## src/rtl/booth_divider.sv

```systemverilog
// booth_divider: multi-cycle signed restoring divider.
// Operands are reduced to magnitudes on start, one quotient bit is produced
// per clock (MSB first), and signs are re-applied in a final DONE cycle.
// Quotient truncates toward zero; the remainder carries the dividend's sign.
module booth_divider #(
  parameter int unsigned DW = 16,
  parameter int unsigned VW = 8
) (
  input  logic          clk,
  input  logic          rst,
  input  logic          start,
  input  logic [DW-1:0] dividend,
  input  logic [VW-1:0] divisor,
  output logic [DW-1:0] quotient,
  output logic [VW-1:0] remainder,
  output logic          busy,
  output logic          flag,
  output logic          dz,
  output logic          ovf
);

  // Partial remainder / divisor magnitude width: one extra bit so that the
  // magnitude of the most negative divisor (2^(VW-1)) and the shifted
  // partial remainder both fit.
  localparam int unsigned PW = VW + 1;
  // Shifted partial remainder width (partial remainder plus incoming bit).
  localparam int unsigned SW = VW + 2;
  // Iteration counter width, large enough to hold DW.
  localparam int unsigned CW = $clog2(DW + 1);

  localparam logic [DW-1:0] MOST_NEG = {1'b1, {(DW-1){1'b0}}};
  localparam logic [VW-1:0] MINUS_ONE = {VW{1'b1}};

  // FSM encoding
  localparam logic [1:0] IDLE = 2'd0;
  localparam logic [1:0] CALC = 2'd1;
  localparam logic [1:0] DONE = 2'd2;

  logic [1:0]    state_q;
  logic [1:0]    state_d;

  // Working registers
  logic [DW-1:0] qmag_q;    // dividend magnitude shifting out, quotient shifting in
  logic [PW-1:0] pr_q;      // partial remainder magnitude
  logic [PW-1:0] bmag_q;    // divisor magnitude
  logic [CW-1:0] cnt_q;     // remaining iterations
  logic          qsign_q;   // quotient sign
  logic          rsign_q;   // remainder sign (dividend sign)
  logic          dz_p_q;    // pending divide-by-zero status
  logic          ovf_p_q;   // pending overflow status

  // Operand decode at the accepting edge
  logic [DW-1:0] amag_c;
  logic [PW-1:0] dvs_ext_c;
  logic [PW-1:0] bmag_c;
  logic          div_zero_c;
  logic          div_ovf_c;
  logic          accept_c;

  // One restoring step
  logic [SW-1:0] shifted_c;
  logic [SW-1:0] bmag_ext_c;
  logic          ge_c;
  logic [PW-1:0] pr_nx_c;
  logic [DW-1:0] qmag_nx_c;

  // Sign application for the final result
  logic [VW-1:0] rmag_c;
  logic [DW-1:0] q_signed_c;
  logic [VW-1:0] r_signed_c;

  // Operand magnitudes and special-case detection
  always_comb begin
    amag_c     = dividend[DW-1] ? (-dividend) : dividend;
    dvs_ext_c  = {divisor[VW-1], divisor};
    bmag_c     = divisor[VW-1] ? (-dvs_ext_c) : dvs_ext_c;
    div_zero_c = (divisor == '0);
    div_ovf_c  = (dividend == MOST_NEG) && (divisor == MINUS_ONE);
    accept_c   = (state_q == IDLE) && start;
  end

  // Single restoring-division step: shift in next dividend bit, trial subtract
  always_comb begin
    shifted_c  = {pr_q, qmag_q[DW-1]};
    bmag_ext_c = {1'b0, bmag_q};
    ge_c       = (shifted_c >= bmag_ext_c);
    pr_nx_c    = ge_c ? PW'(shifted_c - bmag_ext_c) : PW'(shifted_c);
    qmag_nx_c  = {qmag_q[DW-2:0], ge_c};
  end

  // Signed result from magnitudes
  always_comb begin
    rmag_c     = pr_q[VW-1:0];
    q_signed_c = qsign_q ? (-qmag_q) : qmag_q;
    r_signed_c = rsign_q ? (-rmag_c) : rmag_c;
  end

  // State register
  always_ff @(posedge clk) begin
    if (rst) begin
      state_q <= IDLE;
    end else begin
      state_q <= state_d;
    end
  end

  // Next-state logic
  always_comb begin
    state_d = state_q;
    case (state_q)
      IDLE: begin
        if (start) begin
          state_d = div_zero_c ? DONE : CALC;
        end
      end
      CALC: begin
        if (cnt_q == CW'(1)) begin
          state_d = DONE;
        end
      end
      DONE: begin
        state_d = IDLE;
      end
      default: begin
        state_d = IDLE;
      end
    endcase
  end

  // Datapath and registered outputs
  always_ff @(posedge clk) begin
    if (rst) begin
      qmag_q    <= '0;
      pr_q      <= '0;
      bmag_q    <= '0;
      cnt_q     <= '0;
      qsign_q   <= 1'b0;
      rsign_q   <= 1'b0;
      dz_p_q    <= 1'b0;
      ovf_p_q   <= 1'b0;
      quotient  <= '0;
      remainder <= '0;
      busy      <= 1'b0;
      flag      <= 1'b0;
      dz        <= 1'b0;
      ovf       <= 1'b0;
    end else begin
      case (state_q)
        IDLE: begin
          if (accept_c) begin
            // A zero divisor skips CALC; zeroed magnitudes give a 0 r 0 result
            qmag_q  <= div_zero_c ? '0 : amag_c;
            pr_q    <= '0;
            bmag_q  <= bmag_c;
            cnt_q   <= div_zero_c ? '0 : CW'(DW);
            qsign_q <= dividend[DW-1] ^ divisor[VW-1];
            rsign_q <= dividend[DW-1];
            dz_p_q  <= div_zero_c;
            ovf_p_q <= div_ovf_c;
            busy    <= 1'b1;
            flag    <= 1'b0;
            dz      <= 1'b0;
            ovf     <= 1'b0;
          end
        end
        CALC: begin
          qmag_q <= qmag_nx_c;
          pr_q   <= pr_nx_c;
          cnt_q  <= cnt_q - CW'(1);
        end
        DONE: begin
          quotient  <= q_signed_c;
          remainder <= r_signed_c;
          dz        <= dz_p_q;
          ovf       <= ovf_p_q;
          busy      <= 1'b0;
          flag      <= 1'b1;
        end
        default: begin
          busy <= 1'b0;
        end
      endcase
    end
  end

endmodule
```

## config.mk

```make
export PLATFORM = ihp-sg13g2
export DESIGN_NAME = booth_divider
export DESIGN_NICKNAME = d
export VERILOG_FILES = /design/src/rtl/booth_divider.sv
export SDC_FILE = /design/constraint.sdc
export NUM_CORES = 1
export LEC_CHECK = 0
export BUFFER_PORTS_ARGS = -buffer_cell sg13g2_buf_2
export CAP_MARGIN = 40
export CORE_ASPECT_RATIO = 0.6
export CORE_UTILIZATION = 59
export DETAILED_ROUTE_END_ITERATION = 10
export PLACE_DENSITY = 0.87
export SYNTH_ARGS = -nofsm -noshare
export SYNTH_HDL_FRONTEND = slang
export SYNTH_SLANG_ARGS = --single-unit
```

## constraint.sdc

```tcl
create_clock -name clk -period 1.65 [get_ports clk]
set_input_delay 0.4125 -clock clk [delete_from_list [all_inputs] [get_ports clk]]
set_output_delay 0.4125 -clock clk [all_outputs]
set_load 0.02 [all_outputs]
```

## ihp-sg13g2_excerpts/config.mk

```make
# Some lines of ihp-sg13g2/config.mk
# The design's config.mk overrides what is set with ?=.
export DONT_USE_CELLS += \
sg13g2_lgcp_1 \
sg13g2_sighold \
sg13g2_slgcp_1 \
sg13g2_dfrbp_2
export IO_PLACER_V ?= Metal2
export IO_PLACER_H ?= Metal3
export CORE_MARGIN ?= 17.5
export PLACE_DENSITY ?= 0.65
export MIN_ROUTING_LAYER    ?= Metal2
export MAX_ROUTING_LAYER    ?= Metal5
```

## ihp-sg13g2_excerpts/tech.lef

```lef
# Some lines of ihp-sg13g2/lef/sg13g2_tech.lef
LAYER Metal1
  TYPE ROUTING ;
  DIRECTION HORIZONTAL ;
  PITCH 0.42 ;
  WIDTH 0.16 ;
END Metal1
LAYER Metal2
  TYPE ROUTING ;
  DIRECTION VERTICAL ;
  PITCH 0.48 ;
  WIDTH 0.20 ;
END Metal2
LAYER Metal3
  TYPE ROUTING ;
  DIRECTION HORIZONTAL ;
  PITCH 0.42 ;
  WIDTH 0.20 ;
END Metal3
LAYER Metal4
  TYPE ROUTING ;
  DIRECTION VERTICAL ;
  PITCH 0.48 ;
  WIDTH 0.20 ;
END Metal4
LAYER Metal5
  TYPE ROUTING ;
  DIRECTION HORIZONTAL ;
  PITCH 0.42 ;
  WIDTH 0.20 ;
END Metal5
# Some lines of ihp-sg13g2/lef/sg13g2_stdcell.lef
SITE CoreSite
  CLASS CORE ;
  SIZE 0.48 BY 3.78 ;
END CoreSite
```

## ihp-sg13g2_excerpts/setRC.tcl

```tcl
# Some lines of ihp-sg13g2/setRC.tcl
# kohm/um and pF/um, for estimates until the routed wires are extracted.
set_layer_rc -layer Metal2 -resistance 2.53519E-03 -capacitance 1.69121E-04
set_layer_rc -layer Metal3 -resistance 1.54329E-03 -capacitance 1.82832E-04
set_layer_rc -layer Metal4 -resistance 6.31424E-04 -capacitance 1.66454E-04
set_layer_rc -layer Metal5 -resistance 6.84051E-04 -capacitance 8.57431E-05
set_wire_rc -signal -resistance 2.07259E-03 -capacitance 1.73072E-04
set_wire_rc -clock -resistance 2.48603E-03 -capacitance 1.44812E-04
```

## ihp-sg13g2_excerpts/cells.lib

```liberty
/* Parts of the Liberty data used for synthesis and timing (excerpt, values as in the source).
   Cells: for some kinds of gate, the type with the most total area after synthesis (run 1). Some
   cells of the worst setup path after synthesis (run 1) are included. Delay tables are given for
   some arcs of that path, cut to the rows and columns near its slews and loads. Everything else is
   left out. */
/* ihp-sg13g2/lib/sg13g2_stdcell_typ_1p20V_25C.lib */
library (sg13g2_stdcell_typ_1p20V_25C) {
  delay_model : table_lookup;
  capacitive_load_unit (1,pf);
  leakage_power_unit : "1pW";
  time_unit : "1ns";
  voltage_unit : "1V";
  nom_temperature : 25;
  nom_voltage : 1.2;
  operating_conditions (sg13g2_stdcell_typ_1p20V_25C) {
    process : 1;
    temperature : 25;
    voltage : 1.2;
  }
  lu_table_template (TIMING_DELAY_7x7ds1) {
    variable_1 : input_net_transition;
    variable_2 : total_output_net_capacitance;
  }
  cell (sg13g2_dfrbpq_1) {
    area : 48.9888;
    cell_leakage_power : 510.516;
    pin (Q) {
      direction : "output";
      function : "IQ";
    }
    pin (CLK) {
      direction : "input";
      capacitance : 0.00276968;
    }
    pin (D) {
      direction : "input";
      capacitance : 0.00141962;
    }
    pin (RESET_B) {
      direction : "input";
      capacitance : 0.00508666;
    }
    ff (IQ,IQN) {
      clear : "RESET_B'";
      clocked_on : "CLK";
      next_state : "D";
    }
  }
  cell (sg13g2_nand2b_2) {
    area : 14.5152;
    pin (Y) {
      direction : "output";
      function : "!(!A_N*B)";
      timing () {
        related_pin : "B";
        timing_sense : negative_unate;
        timing_type : combinational;
        cell_fall (TIMING_DELAY_7x7ds1) {
          index_1 ("0.0966, 0.174");
          index_2 ("0.001, 0.0468");
          values ( \
            "0.0485484, 0.170376", \
            "0.0602434, 0.206255" \
          );
        }
      }
    }
    pin (A_N) {
      direction : "input";
      capacitance : 0.00219968;
    }
    pin (B) {
      direction : "input";
      capacitance : 0.00561566;
    }
  }
  cell (sg13g2_nor2_1) {
    area : 7.2576;
    cell_leakage_power : 82.9235;
    pin (Y) {
      direction : "output";
      function : "!(A+B)";
    }
    pin (A) {
      direction : "input";
      capacitance : 0.00304068;
    }
    pin (B) {
      direction : "input";
      capacitance : 0.00291906;
    }
  }
  cell (sg13g2_nor4_2) {
    area : 21.7728;
    pin (Y) {
      direction : "output";
      function : "!(A+B+C+D)";
      timing () {
        related_pin : "C";
        timing_sense : negative_unate;
        timing_type : combinational;
        cell_rise (TIMING_DELAY_7x7ds1) {
          index_1 ("0.0186, 0.0966");
          index_2 ("0.001, 0.0468, 0.078");
          values ( \
            "0.0914896, 0.366506, 0.550948", \
            "0.115165, 0.392629, 0.577629" \
          );
        }
      }
    }
    pin (A) {
      direction : "input";
      capacitance : 0.00575888;
    }
    pin (B) {
      direction : "input";
      capacitance : 0.00571716;
    }
    pin (C) {
      direction : "input";
      capacitance : 0.00567206;
    }
    pin (D) {
      direction : "input";
      capacitance : 0.00553397;
    }
  }
  cell (sg13g2_o21ai_1) {
    area : 9.072;
    pin (Y) {
      direction : "output";
      function : "!((A1+A2)*B1)";
      timing () {
        related_pin : "A2";
        timing_sense : negative_unate;
        timing_type : combinational;
        cell_rise (TIMING_DELAY_7x7ds1) {
          index_1 ("0.0186, 0.0966");
          index_2 ("0.001, 0.0234");
          values ( \
            "0.0584838, 0.216364", \
            "0.0878974, 0.251992" \
          );
        }
      }
    }
    pin (A1) {
      direction : "input";
      capacitance : 0.00337155;
    }
    pin (A2) {
      direction : "input";
      capacitance : 0.0033406;
    }
    pin (B1) {
      direction : "input";
      capacitance : 0.00320963;
    }
  }
  cell (sg13g2_or4_1) {
    area : 14.5152;
    pin (X) {
      direction : "output";
      function : "(A+B+C+D)";
      timing () {
        related_pin : "A";
        timing_sense : positive_unate;
        timing_type : combinational;
        cell_fall (TIMING_DELAY_7x7ds1) {
          index_1 ("0.0186, 0.0966");
          index_2 ("0.001, 0.0234");
          values ( \
            "0.186325, 0.273292", \
            "0.21251, 0.299456" \
          );
        }
      }
    }
    pin (A) {
      direction : "input";
      capacitance : 0.00258785;
    }
    pin (B) {
      direction : "input";
      capacitance : 0.00249715;
    }
    pin (C) {
      direction : "input";
      capacitance : 0.00246439;
    }
    pin (D) {
      direction : "input";
      capacitance : 0.00238229;
    }
  }
  cell (sg13g2_xnor2_1) {
    area : 14.5152;
    cell_leakage_power : 194.767;
    pin (Y) {
      direction : "output";
      function : "!(A^B)";
      timing () {
        related_pin : "B";
        timing_sense : non_unate;
        timing_type : combinational;
        cell_fall (TIMING_DELAY_7x7ds1) {
          index_1 ("0.0186, 0.0966, 0.174");
          index_2 ("0.001, 0.0234");
          values ( \
            "0.0417193, 0.137047", \
            "0.0675306, 0.173567", \
            "0.0833229, 0.204682" \
          );
        }
      }
    }
    pin (A) {
      direction : "input";
      capacitance : 0.00562179;
    }
    pin (B) {
      direction : "input";
      capacitance : 0.00508831;
    }
  }
}
```

Cells and area after synthesis (run 1), for the excerpt's cell types
- instances and area (cell ; count ; area of all instances (sq um)):
    dfrbpq_1 ; 72 ; 3527.2
    nor2_1 ; 83 ; 602.4
    xnor2_1 ; 40 ; 580.6
    o21ai_1 ; 63 ; 571.5
    nand2b_2 ; 3 ; 43.5
    nor4_2 ; 1 ; 21.8
    or4_1 ; 1 ; 14.5
    other types (29) ; 281 ; 2732.0
    total ; 544 ; 8093.5

Cell delays on the worst setup path before layout (run 1)
No wires, ideal clock.
- kind: input to register
- arrival at the input port: 0.4125 ns
- arc by arc (cell ; arc ; transitions ; slew at the input (ns) ; fanout ; load capacitance (pF) ; arc delay (ns)):
    or4_1 ; A to X ; fall to fall ; 0.0000 ; 4 ; 0.0140 ; 0.2304
    nor4_2 ; C to Y ; fall to rise ; 0.0770 ; 2 ; 0.0087 ; 0.1558
    nand2b_2 ; B to Y ; rise to fall ; 0.1383 ; 4 ; 0.0137 ; 0.0923
    or3_1 ; C to X ; fall to fall ; 0.0720 ; 2 ; 0.0060 ; 0.1491
    o21ai_1 ; A2 to Y ; fall to rise ; 0.0436 ; 1 ; 0.0051 ; 0.0972
    xnor2_1 ; B to Y ; rise to fall ; 0.0898 ; 1 ; 0.0030 ; 0.0745
    a221oi_1 ; B2 to Y ; fall to rise ; 0.0400 ; 1 ; 0.0030 ; 0.1333
    nor2_1 ; A to Y ; rise to fall ; 0.1088 ; 1 ; 0.0014 ; 0.0552
- data arrival time: 1.4003 ns
- data required time: 1.5275 ns
- setup slack: 0.1272 ns

==> run metrics, run 1 <==
outcome finished, violations left; failing checks fanout limit; vias after detailed routing 4,217; share of post-route cells with drive strength above 1 13.17%; clock network latency to the later pin of the worst-skew pair 0.30 ns; fmax 625.1 MHz; die area 23,410 µm²; overall power after layout 5.467 mW; final standard cell area without fillers 9970 µm²; Routed wire per std cell 23.90 µm; share of the yosys chip area belonging to registers 43.58%; CTS tree done; placed inst area 9145 µm²; count of yosys warnings during synthesis 1; most frequent standard cell in the layout excluding fill and tap cells nor2_1; critical path arrival 1.77 ns; final number of hold-violating endpoints 0; parity-gate share of the synthesized area counting xor and xnor cells 10.22%; critical hold path startpoint quotient[15]; GRT Resource Usage Total 10.11%; setup repair after global routing missed its margin no; mux share of post-synthesis cell area 0.2242%; Layout Area Growth over Synthesis 23.18%; launch point of the worst path qmag_q[15]; initial antenna violation count 0; startpoint-to-endpoint class of the critical path register to register; Peak VDD IR 12,990 µV; largest net degree at the start of global routing 17; crit path max fanout 6; total length of routed wires 17,060 µm; number of buffers between clock root and the deepest sink 2; Hold Path Class register to register; cell count after synthesis 544; Final setup violation count 0; HPWL after detailed placement 13,250 µm; area fraction in and, or, nand and nor cells after synthesis 25.60%; drt drc 0; Reg clk slew, reported paths 0.03 ns; grt total ovfl 0; wire length of the first global-routing pass 27,150 µm; Slew HR 85.48%; ratio of routed vias to standard cells 5.906; launch instance of the worst register-to-register path qmag_q[15]; worst-case clock skew 0.01133 ns; final slew viol count 0; hold-fix buffers at CTS 0; number of routed nets with antenna violations 0; Clock Tree Root buf_8; most frequent cells in the layout 83 x nor2_1, 72 x tiehi, 71 x dfrbpq_1, 63 x o21ai_1, 57 x buf_1; GP Congestion 0.5128; crit path time final 1.600 ns; Mapped Area 8094 µm²; post-synthesis area per instance 14.88 µm²; pins over their fanout limit 1; number of well-tap cells placed 0; total power density per cell area 548.4 nW/µm²; part of the cycle the worst path needs 96.95%; First-pass DRT Iterations 4; total CTS buffers 17; leakage component of the power 261.3 nW; fill cell total of the finished layout 579; ports placed on the boundary 55; count of different cell masters after synthesis 36; Yosys reg bits 72; capturing element type of the critical path register; largest family of logic cells by synthesized area simple AND/OR/NAND/NOR gates; effective utilization at floorplan 61.77%; number of antenna diodes 0; Die Span Y 125.7 µm; Compound-Gate Fraction of Synth Area 15.04%; number of global-route vias before repair 4,264; number of port buffers 54; Final nets 735; Max-Cap Viols 0; number of H-tree branching levels 4; required time reported for the critical path endpoint 1.82 ns; clk sinks 72; slew at the pin closest to its max-slew limit 0.3642 ns; Placement Rows 23; drt first-iter violations 318; critical path launch point type register; die span in x 186.2 µm; standard cell core area 13,100 µm²
[power by group]
group | internal [mW] | total (mW) | switching (mW)
clock network | 1.46 | 2.06 | 0.595
logic | 0.332 | 0.784 | 0.452
registers | 2.53 | 2.62 | 0.0975
total | 4.32 | 5.47 | 1.14
[metrics by stage]
step	instances	setup TNS, ns	utilization (%)	hold slack (ns)	worst slack, ns
floorplan	615	0	-	0.2764	0.1272
global placement	686	0	69.79	0.2869	0.02162
detailed placement	686	-0.2952	69.79	0.2892	-0.08883
CTS	711	0	75.84	0.3008	0.05073
global route	714	0	76.09	0.3113	0.003139
finish	714	0	76.09	0.2993	0.05027
[cell type report]
class	count	area (µm²)	area share [%]
timing repair buffer	114	936.2	9.390
clock inverter	8	43.55	0.4368
tie	72	522.5	5.241
inverter	10	54.43	0.5460
multi-input combinational	421	4135	41.47
clock buffer	17	749.3	7.516
sequential	72	3529	35.40
[final timing paths]
kind,end,slack [ns],cells past startpoint
setup / recovery,pr_q[6],0.05,10
hold / removal,quotient[15],0.30,2
setup reg to reg,pr_q[6],0.05,10
hold reg to reg,quotient[15],0.30,2
[sequential cells by signal (all words and copies together), names as in the netlist, 2 cells and up]
signal	count
state_q	2
remainder	8
bmag_q	8
pr_q	9
cnt_q	5
quotient	16
qmag_q	16
[synth_stat cells]
library cell   n  area [µm²]
xnor2_1       40       580.6
a21o_1         4       50.80
buf_8          3       70.76
or3_1          8       101.6
or4_1          1       14.52
nor2_2         1       10.89
nand2b_2       3       43.55
tiehi          1       7.258
nand3_1        6       54.43
or3_2          1       14.52
nor3_2         3       48.99
xor2_1        17       246.8
nor2b_1        8       72.58
nor2_1        83       602.4
nor3_1        29       263.1
nand4_1        5       54.43
nor4_2         1       21.77
a221oi_1       5       72.58
o21ai_1       63       571.5
nor4_1         4       43.55
a21oi_2        8       116.1
buf_1         26       188.7
buf_2          9       81.65
and4_1         1       14.52
mux2_1         1       18.14
nand2_1       55       399.2
nand3b_1       2       25.40
a21oi_1       28       254.0
dfrbpq_1      72        3527
inv_1         10       54.43
nand2b_1      13       117.9
a22oi_1       14       151.9
and2_1         5       45.36
or4_2          2       32.66
buf_4          2       29.03
or2_1         10       90.72
[what timing repair did]
item,CTS,global route
gates resized for setup,0,3
hold endpoints to repair,0,0
endpoints found under the setup margin,0,4
setup buffers,0,3
[cells by family after synthesis]
logic type,count (synthesis)
other cells,1
flops,72
xor+xnor,57
buf+inv,50
compound gates,122
simple gates,241
mux,1
[critical path: stages, from the launching register on]
cell	delay [ns]
dfrbpq_2	0.20
nand2b_2	0.13
a221oi_1	0.23
or3_1	0.15
nand4_1	0.13
o21ai_1	0.16
buf_4	0.16
buf_2	0.10
a21oi_2	0.06
xnor2_1	0.10
o21ai_1	0.08
[per-layer routing]
metal   routed length, µm  vias up  global-route usage, %  part of all wire, %
Metal5                 71        -                0.09128                 0.42
Metal1                  -     2154                      -                    -
Metal3               7975      159                  16.92                   47
Metal2               8194     1896                  23.83                   48
Metal4                820        8                 0.3063                  4.8
(Power assumes the default switching activity.)
==> run 2, diff against run 1 <==
==> constraint.sdc (replaced) <==
create_clock -name clk -period 1.65 [get_ports clk]
set_input_delay 0.33 -clock clk [delete_from_list [all_inputs] [get_ports clk]]
set_output_delay 0.33 -clock clk [all_outputs]
set_load 0.02 [all_outputs]
==> run 2 against run 1 <==
Critical endpoint is now pr_q[2]. Cell area down 0.75%. Via count is 1.6% lower. Register-to-register slack improved by 0.04 ns. Global-route usage shrank 0.52 points. Largest power group unchanged. The flow still finishes with violations (fanout limit).
==> run metrics, run 2 (synthesis results as in run 1) <==
outcome finished, violations left; failing checks fanout limit; critical hold path startpoint divisor[0]; Final Worst Setup Slack 0.08645 ns; GRT Resource Usage Total 9.589%; largest net degree at the start of global routing 17; die span in x 186.2 µm; Clock Tree Root buf_8; Worst Setup Slack post-DPL 0.02039 ns; CTS tree done; ratio of routed vias to standard cells 5.888; total CTS buffers 17; hold slack final 0.2577 ns; number of routed nets with antenna violations 0; total length of routed wires 16,280 µm; number of antenna diodes 0; final slew viol count 0; launch instance of the worst register-to-register path qmag_q[15]; HPWL after detailed placement 12,750 µm; crit path max fanout 5; capture instance of the worst register-to-register path pr_q[2]; capturing instance or port of the critical path pr_q[2]; leakage component of the power 268.7 nW; Die Span Y 125.7 µm; standard cell core area 13,100 µm²; ports placed on the boundary 55; wire length on Metal3 7925 µm; worst-case clock skew 0.008223 ns; Layout Area Growth over Synthesis 22.26%; Placement Rows 23; most frequent standard cell in the layout excluding fill and tap cells nor2_1; slowest cell delay on critical path 0.23 ns; startpoint-to-endpoint class of the critical path register to register; r2r setup slk 0.09 ns; drt drc 0; clock network latency to the later pin of the worst-skew pair 0.30 ns; count of cells along the worst register-to-register path 9; vias after detailed routing 4,151; required time reported for the critical path endpoint 1.81 ns; Slew HR 84.74%; wl on Metal2 7771 µm; total negative slack 0 ns; Final setup violation count 0; clk sinks 72; Routed wire per std cell 23.09 µm; Final nets 726; fill cell total of the finished layout 564; pins over their fanout limit 1; launch point of the worst path qmag_q[15]; placed cells 680; part of the cycle the worst path needs 94.76%; critical path arrival 1.73 ns; drt first-iter violations 240; cell mode on critical path o21ai_1; number of well-tap cells placed 0; setup bufs post-CTS 0; share of post-route cells with drive strength above 1 13.05%; GP Congestion 0.5184; number of global-route vias before repair 4,178; crit path time final 1.564 ns; wire length of the first global-routing pass 25,950 µm; uppermost layer routed Metal5; Hold Path Class primary input to register; Reg clk slew, reported paths 0.03 ns; number of buffers between clock root and the deepest sink 2; biggest regs qmag_q x16, quotient x16, pr_q x9; initial antenna violation count 0; ordered cell list for the critical path nand2b_2 > a221oi_1 > or3_1 > nand4_1 > o21ai_1 > buf_2 > a21oi_2 > xnor2_1 > o21ai_1; non-filler instance count after layout 705; setup repair after global routing missed its margin no; Worst path slowest cell a221oi_1; post-layout utilization of the core 75.52%; fmax 639.6 MHz; number of port buffers 54; First-pass DRT Iterations 4; routed wire length on Metal4 544 µm; slew at the pin closest to its max-slew limit 0.3827 ns; effective utilization at floorplan 61.77%; grt total ovfl 0; capturing element type of the critical path register; Max-Cap Viols 0; die area 23,410 µm²; number of H-tree branching levels 4; final number of hold-violating endpoints 0; Peak VDD IR 8310 µV; critical path launch point type register; total power density per cell area 549.7 nW/µm²; most frequent cells in the layout 83 x nor2_1, 72 x dfrbpq_1, 72 x tiehi, 63 x o21ai_1, 56 x buf_2
==> run 2: cell types whose count changed in the layout (fill, tap and decap cells not counted) <==
cell,before,now
buf_1,57,49
buf_4,1,0
dfrbpq_1,71,72
dfrbpq_2,1,0
==> run 2: power by group <==
part,total (mW),switching [mW],internal [mW]
Sequential,2.62,0.0918,2.53
Clock,2.07,0.605,1.46
Combinational,0.753,0.435,0.318
==> run 2: layout make-up <==
cell class                      instances  area, µm²  share of cell area [%]
Multi-Input combinational cell        421       4135                   41.79
Clock buffer                           17      749.3                   7.572
Tie cell                               72      522.5                   5.281
Timing Repair Buffer                  105      863.7                   8.728
Inverter                               10      54.43                  0.5501
Sequential cell                        72       3527                   35.64
Clock inverter                          8      43.55                  0.4400
==> run 2: per-layer routing <==
metal | global-route usage (%) | up-vias
Metal1 | - | 2136
Metal2 | 22.15 | 1911
Metal3 | 16.64 | 102
Metal4 | 0.09571 | 2
Metal5 | 0 | -
==> run 2: worst min-delay path by stage <==
stage,end,cells after the start
floorplan,pr_q[8],2
global placement,quotient[13],2
detailed placement,quotient[6],2
CTS,bmag_q[0],3
global route,bmag_q[0],3
finish,bmag_q[0],3
==> run 2: metrics by stage <==
step                total power [mW]  area [µm²]
finish                         5.440        9896
global route                   5.617        9896
CTS                            5.439        9894
detailed placement             3.368        9101
global placement               3.336        9101
floorplan                      3.193        8609
==> run 2: what timing repair did <==
item	CTS	global route
gates resized for setup	0	1
endpoints found under the setup margin	0	1
hold buffers	0	0
==> run 2: critical path: cells and delay by family, from the launching register on <==
kind                      cells  cell delay, ns
DFF                           1            0.19
xor gates and xnor gates      1            0.12
and+or+nand+nor               3            0.41
buffers and inverters         1            0.16
AOI/OAI and AO/OA             4            0.56
==> run 3, diff against run 2 <==
--- a/config.mk
+++ b/config.mk
@@ -8,6 +8,7 @@
 export BUFFER_PORTS_ARGS = -buffer_cell sg13g2_buf_2
 export CAP_MARGIN = 40
 export CORE_ASPECT_RATIO = 0.6
+export CORE_MARGIN = 20
 export CORE_UTILIZATION = 59
 export DETAILED_ROUTE_END_ITERATION = 10
 export PLACE_DENSITY = 0.87
==> constraint.sdc (replaced) <==
create_clock -name clk -period 1.46 [get_ports clk]
set_input_delay 0.292 -clock clk [delete_from_list [all_inputs] [get_ports clk]]
set_output_delay 0.292 -clock clk [all_outputs]
set_load 0.02 [all_outputs]
==> run 3 against run 2 <==
The run ends with fanout limit, setup timing unresolved. First-iteration DRC count up 27%. Global-route usage down 0.59 points. Die area up 6.8%. Hold slack better by 0.0077 ns. Sequential power up 13%. Via count up 3.3%. Critical path type unchanged. Largest power group unchanged.
==> run metrics, run 3 (synthesis results as in run 1) <==
outcome finished, violations left; failing checks fanout limit, setup timing; setup repair after global routing missed its margin yes; wire length of the first global-routing pass 26,420 µm; number of buffers between clock root and the deepest sink 2; drt drc 0; worst-case clock skew 0.008135 ns; fmax 675.7 MHz; Placement Rows 23; Clock Tree Root buf_8; number of port buffers 54; number of routed nets with antenna violations 0; Int Power 4.902 mW; ratio of routed vias to standard cells 5.770; die area 25,000 µm²; Layout Area Growth over Synthesis 25.82%; overall power after layout 6.200 mW; placed cells 707; Slew HR 85.33%; clk sinks 72; Reg clk slew, reported paths 0.03 ns; required time reported for the critical path endpoint 1.61 ns; pins over their fanout limit 1; biggest regs qmag_q x16, quotient x16, pr_q x9; Final setup violation count 5; number of antenna diodes 0; total length of routed wires 16,930 µm; First-pass DRT Iterations 4; standard cell core area 13,100 µm²; die span in x 191.2 µm; worst hold path depth 4; CTS tree done; area occupied by multi-input gates 4139 µm²; vias after detailed routing 4,287; total power density per cell area 608.8 nW/µm²; slew at the pin closest to its max-slew limit 0.3679 ns; Most Used Layer, Global Route Metal2; switching share of power 20.93%; most frequent cells in the layout 85 x buf_1, 82 x nor2_1, 72 x tiehi, 69 x dfrbpq_1, 63 x o21ai_1; Die Span Y 130.7 µm; switching power 1.297 mW; final number of hold-violating endpoints 0; Routed wire per std cell 22.78 µm; Max-Cap Viols 0; share of post-route cells with drive strength above 1 13.19%; GRT Resource Usage Total 9.002%; routing usage on Metal4 0.1069%; capturing element type of the critical path register; proportion of power drawn by the clock network 37.5%; total negative slack -0.05466 ns; final slew viol count 0; crit path time final 1.480 ns; Final nets 764; number of well-tap cells placed 0; most frequent standard cell in the layout excluding fill and tap cells buf_1; count of cells along the worst register-to-register path 11; critical path launch point type register; combinational cell fraction of total power 14.8%; GP Congestion 0.5346; drt first-iter violations 304; routing usage on Metal2 20.71%; fill cell total of the finished layout 579; crit path max fanout 4; clock network latency to the later pin of the worst-skew pair 0.30 ns; initial antenna violation count 0; ports placed on the boundary 55; largest net degree at the start of global routing 17; sequential share of power 47.7%; Worst Setup Slack post-DPL -0.09508 ns; area of all sequential standard cells 3533 µm²; Metal3 Use GR 15.72%; leakage component of the power 246.8 nW; Final Worst Setup Slack -0.02000 ns; post-layout utilization of the core 77.72%; HPWL after detailed placement 13,440 µm; Peak VDD IR 11,420 µV; non-filler instance count after layout 743; number of H-tree branching levels 4; number of global-route vias before repair 4,307; critical path arrival 1.63 ns; grt total ovfl 0; total CTS buffers 17; startpoint-to-endpoint class of the critical path register to register; r2r setup slk -0.02 ns; Hold Path Class primary input to register; effective utilization at floorplan 61.77%; part of the cycle the worst path needs 101.4%
## run 3: stage by stage
stage,hold WS (ns),instance area [µm²]
finish,0.2654,10180
global route,0.2679,10180
CTS,0.2400,10110
detailed placement,0.2911,9299
global placement,0.2765,9299
floorplan,0.2764,8609
## run 3: routing by layer
| layer | share of wire, % | wire (µm) |
|---|---|---|
| Metal5 | 0.012 | 2 |
| Metal4 | 4.3 | 734 |
| Metal2 | 48 | 8129 |
| Metal3 | 48 | 8059 |
## run 3: final timing paths
path / start / to
min: dividend[13] / qmag_q[13]
max reg2reg: bmag_q[1] / pr_q[2]
max: bmag_q[1] / pr_q[2]
min reg2reg: quotient[13] / quotient[13]
## run 3: worst max-delay path, stage by stage (launching register included)
cell	delay (ns)
dfrbpq_1	0.20
inv_1	0.07
a221oi_1	0.23
buf_1	0.12
buf_1	0.07
or3_1	0.09
a22oi_1	0.06
o21ai_1	0.08
buf_2	0.14
a21oi_2	0.07
xnor2_1	0.11
o21ai_1	0.10
## run 3: final cells by class
class                   instances  share of cell area, %
tie cells                      72                  5.131
clock inverters                 8                 0.4276
inverters                      10                 0.5345
repair buffers                143                  11.22
clock buffers                  17                  7.358
multi-input cells             421                  40.64
flip-flops and latches         72                  34.69
## run 3: repair_timing
item                       CTS  global route
resized for setup            2             3
setup buffers                2             9
hold buffers                 0             0
setup endpoints to repair    5            12
pin swaps                    5            10
## run 3: power groups by stage
stage / clock network, mW / logic, mW / registers, mW
finish: 2.32 / 0.918 / 2.96
global route: 2.43 / 1.00 / 2.97
CTS: 2.35 / 0.879 / 2.95
detailed placement: 0 / 0.861 / 2.97
global placement: 0 / 0.827 / 2.97
floorplan: 0 / 0.662 / 2.95
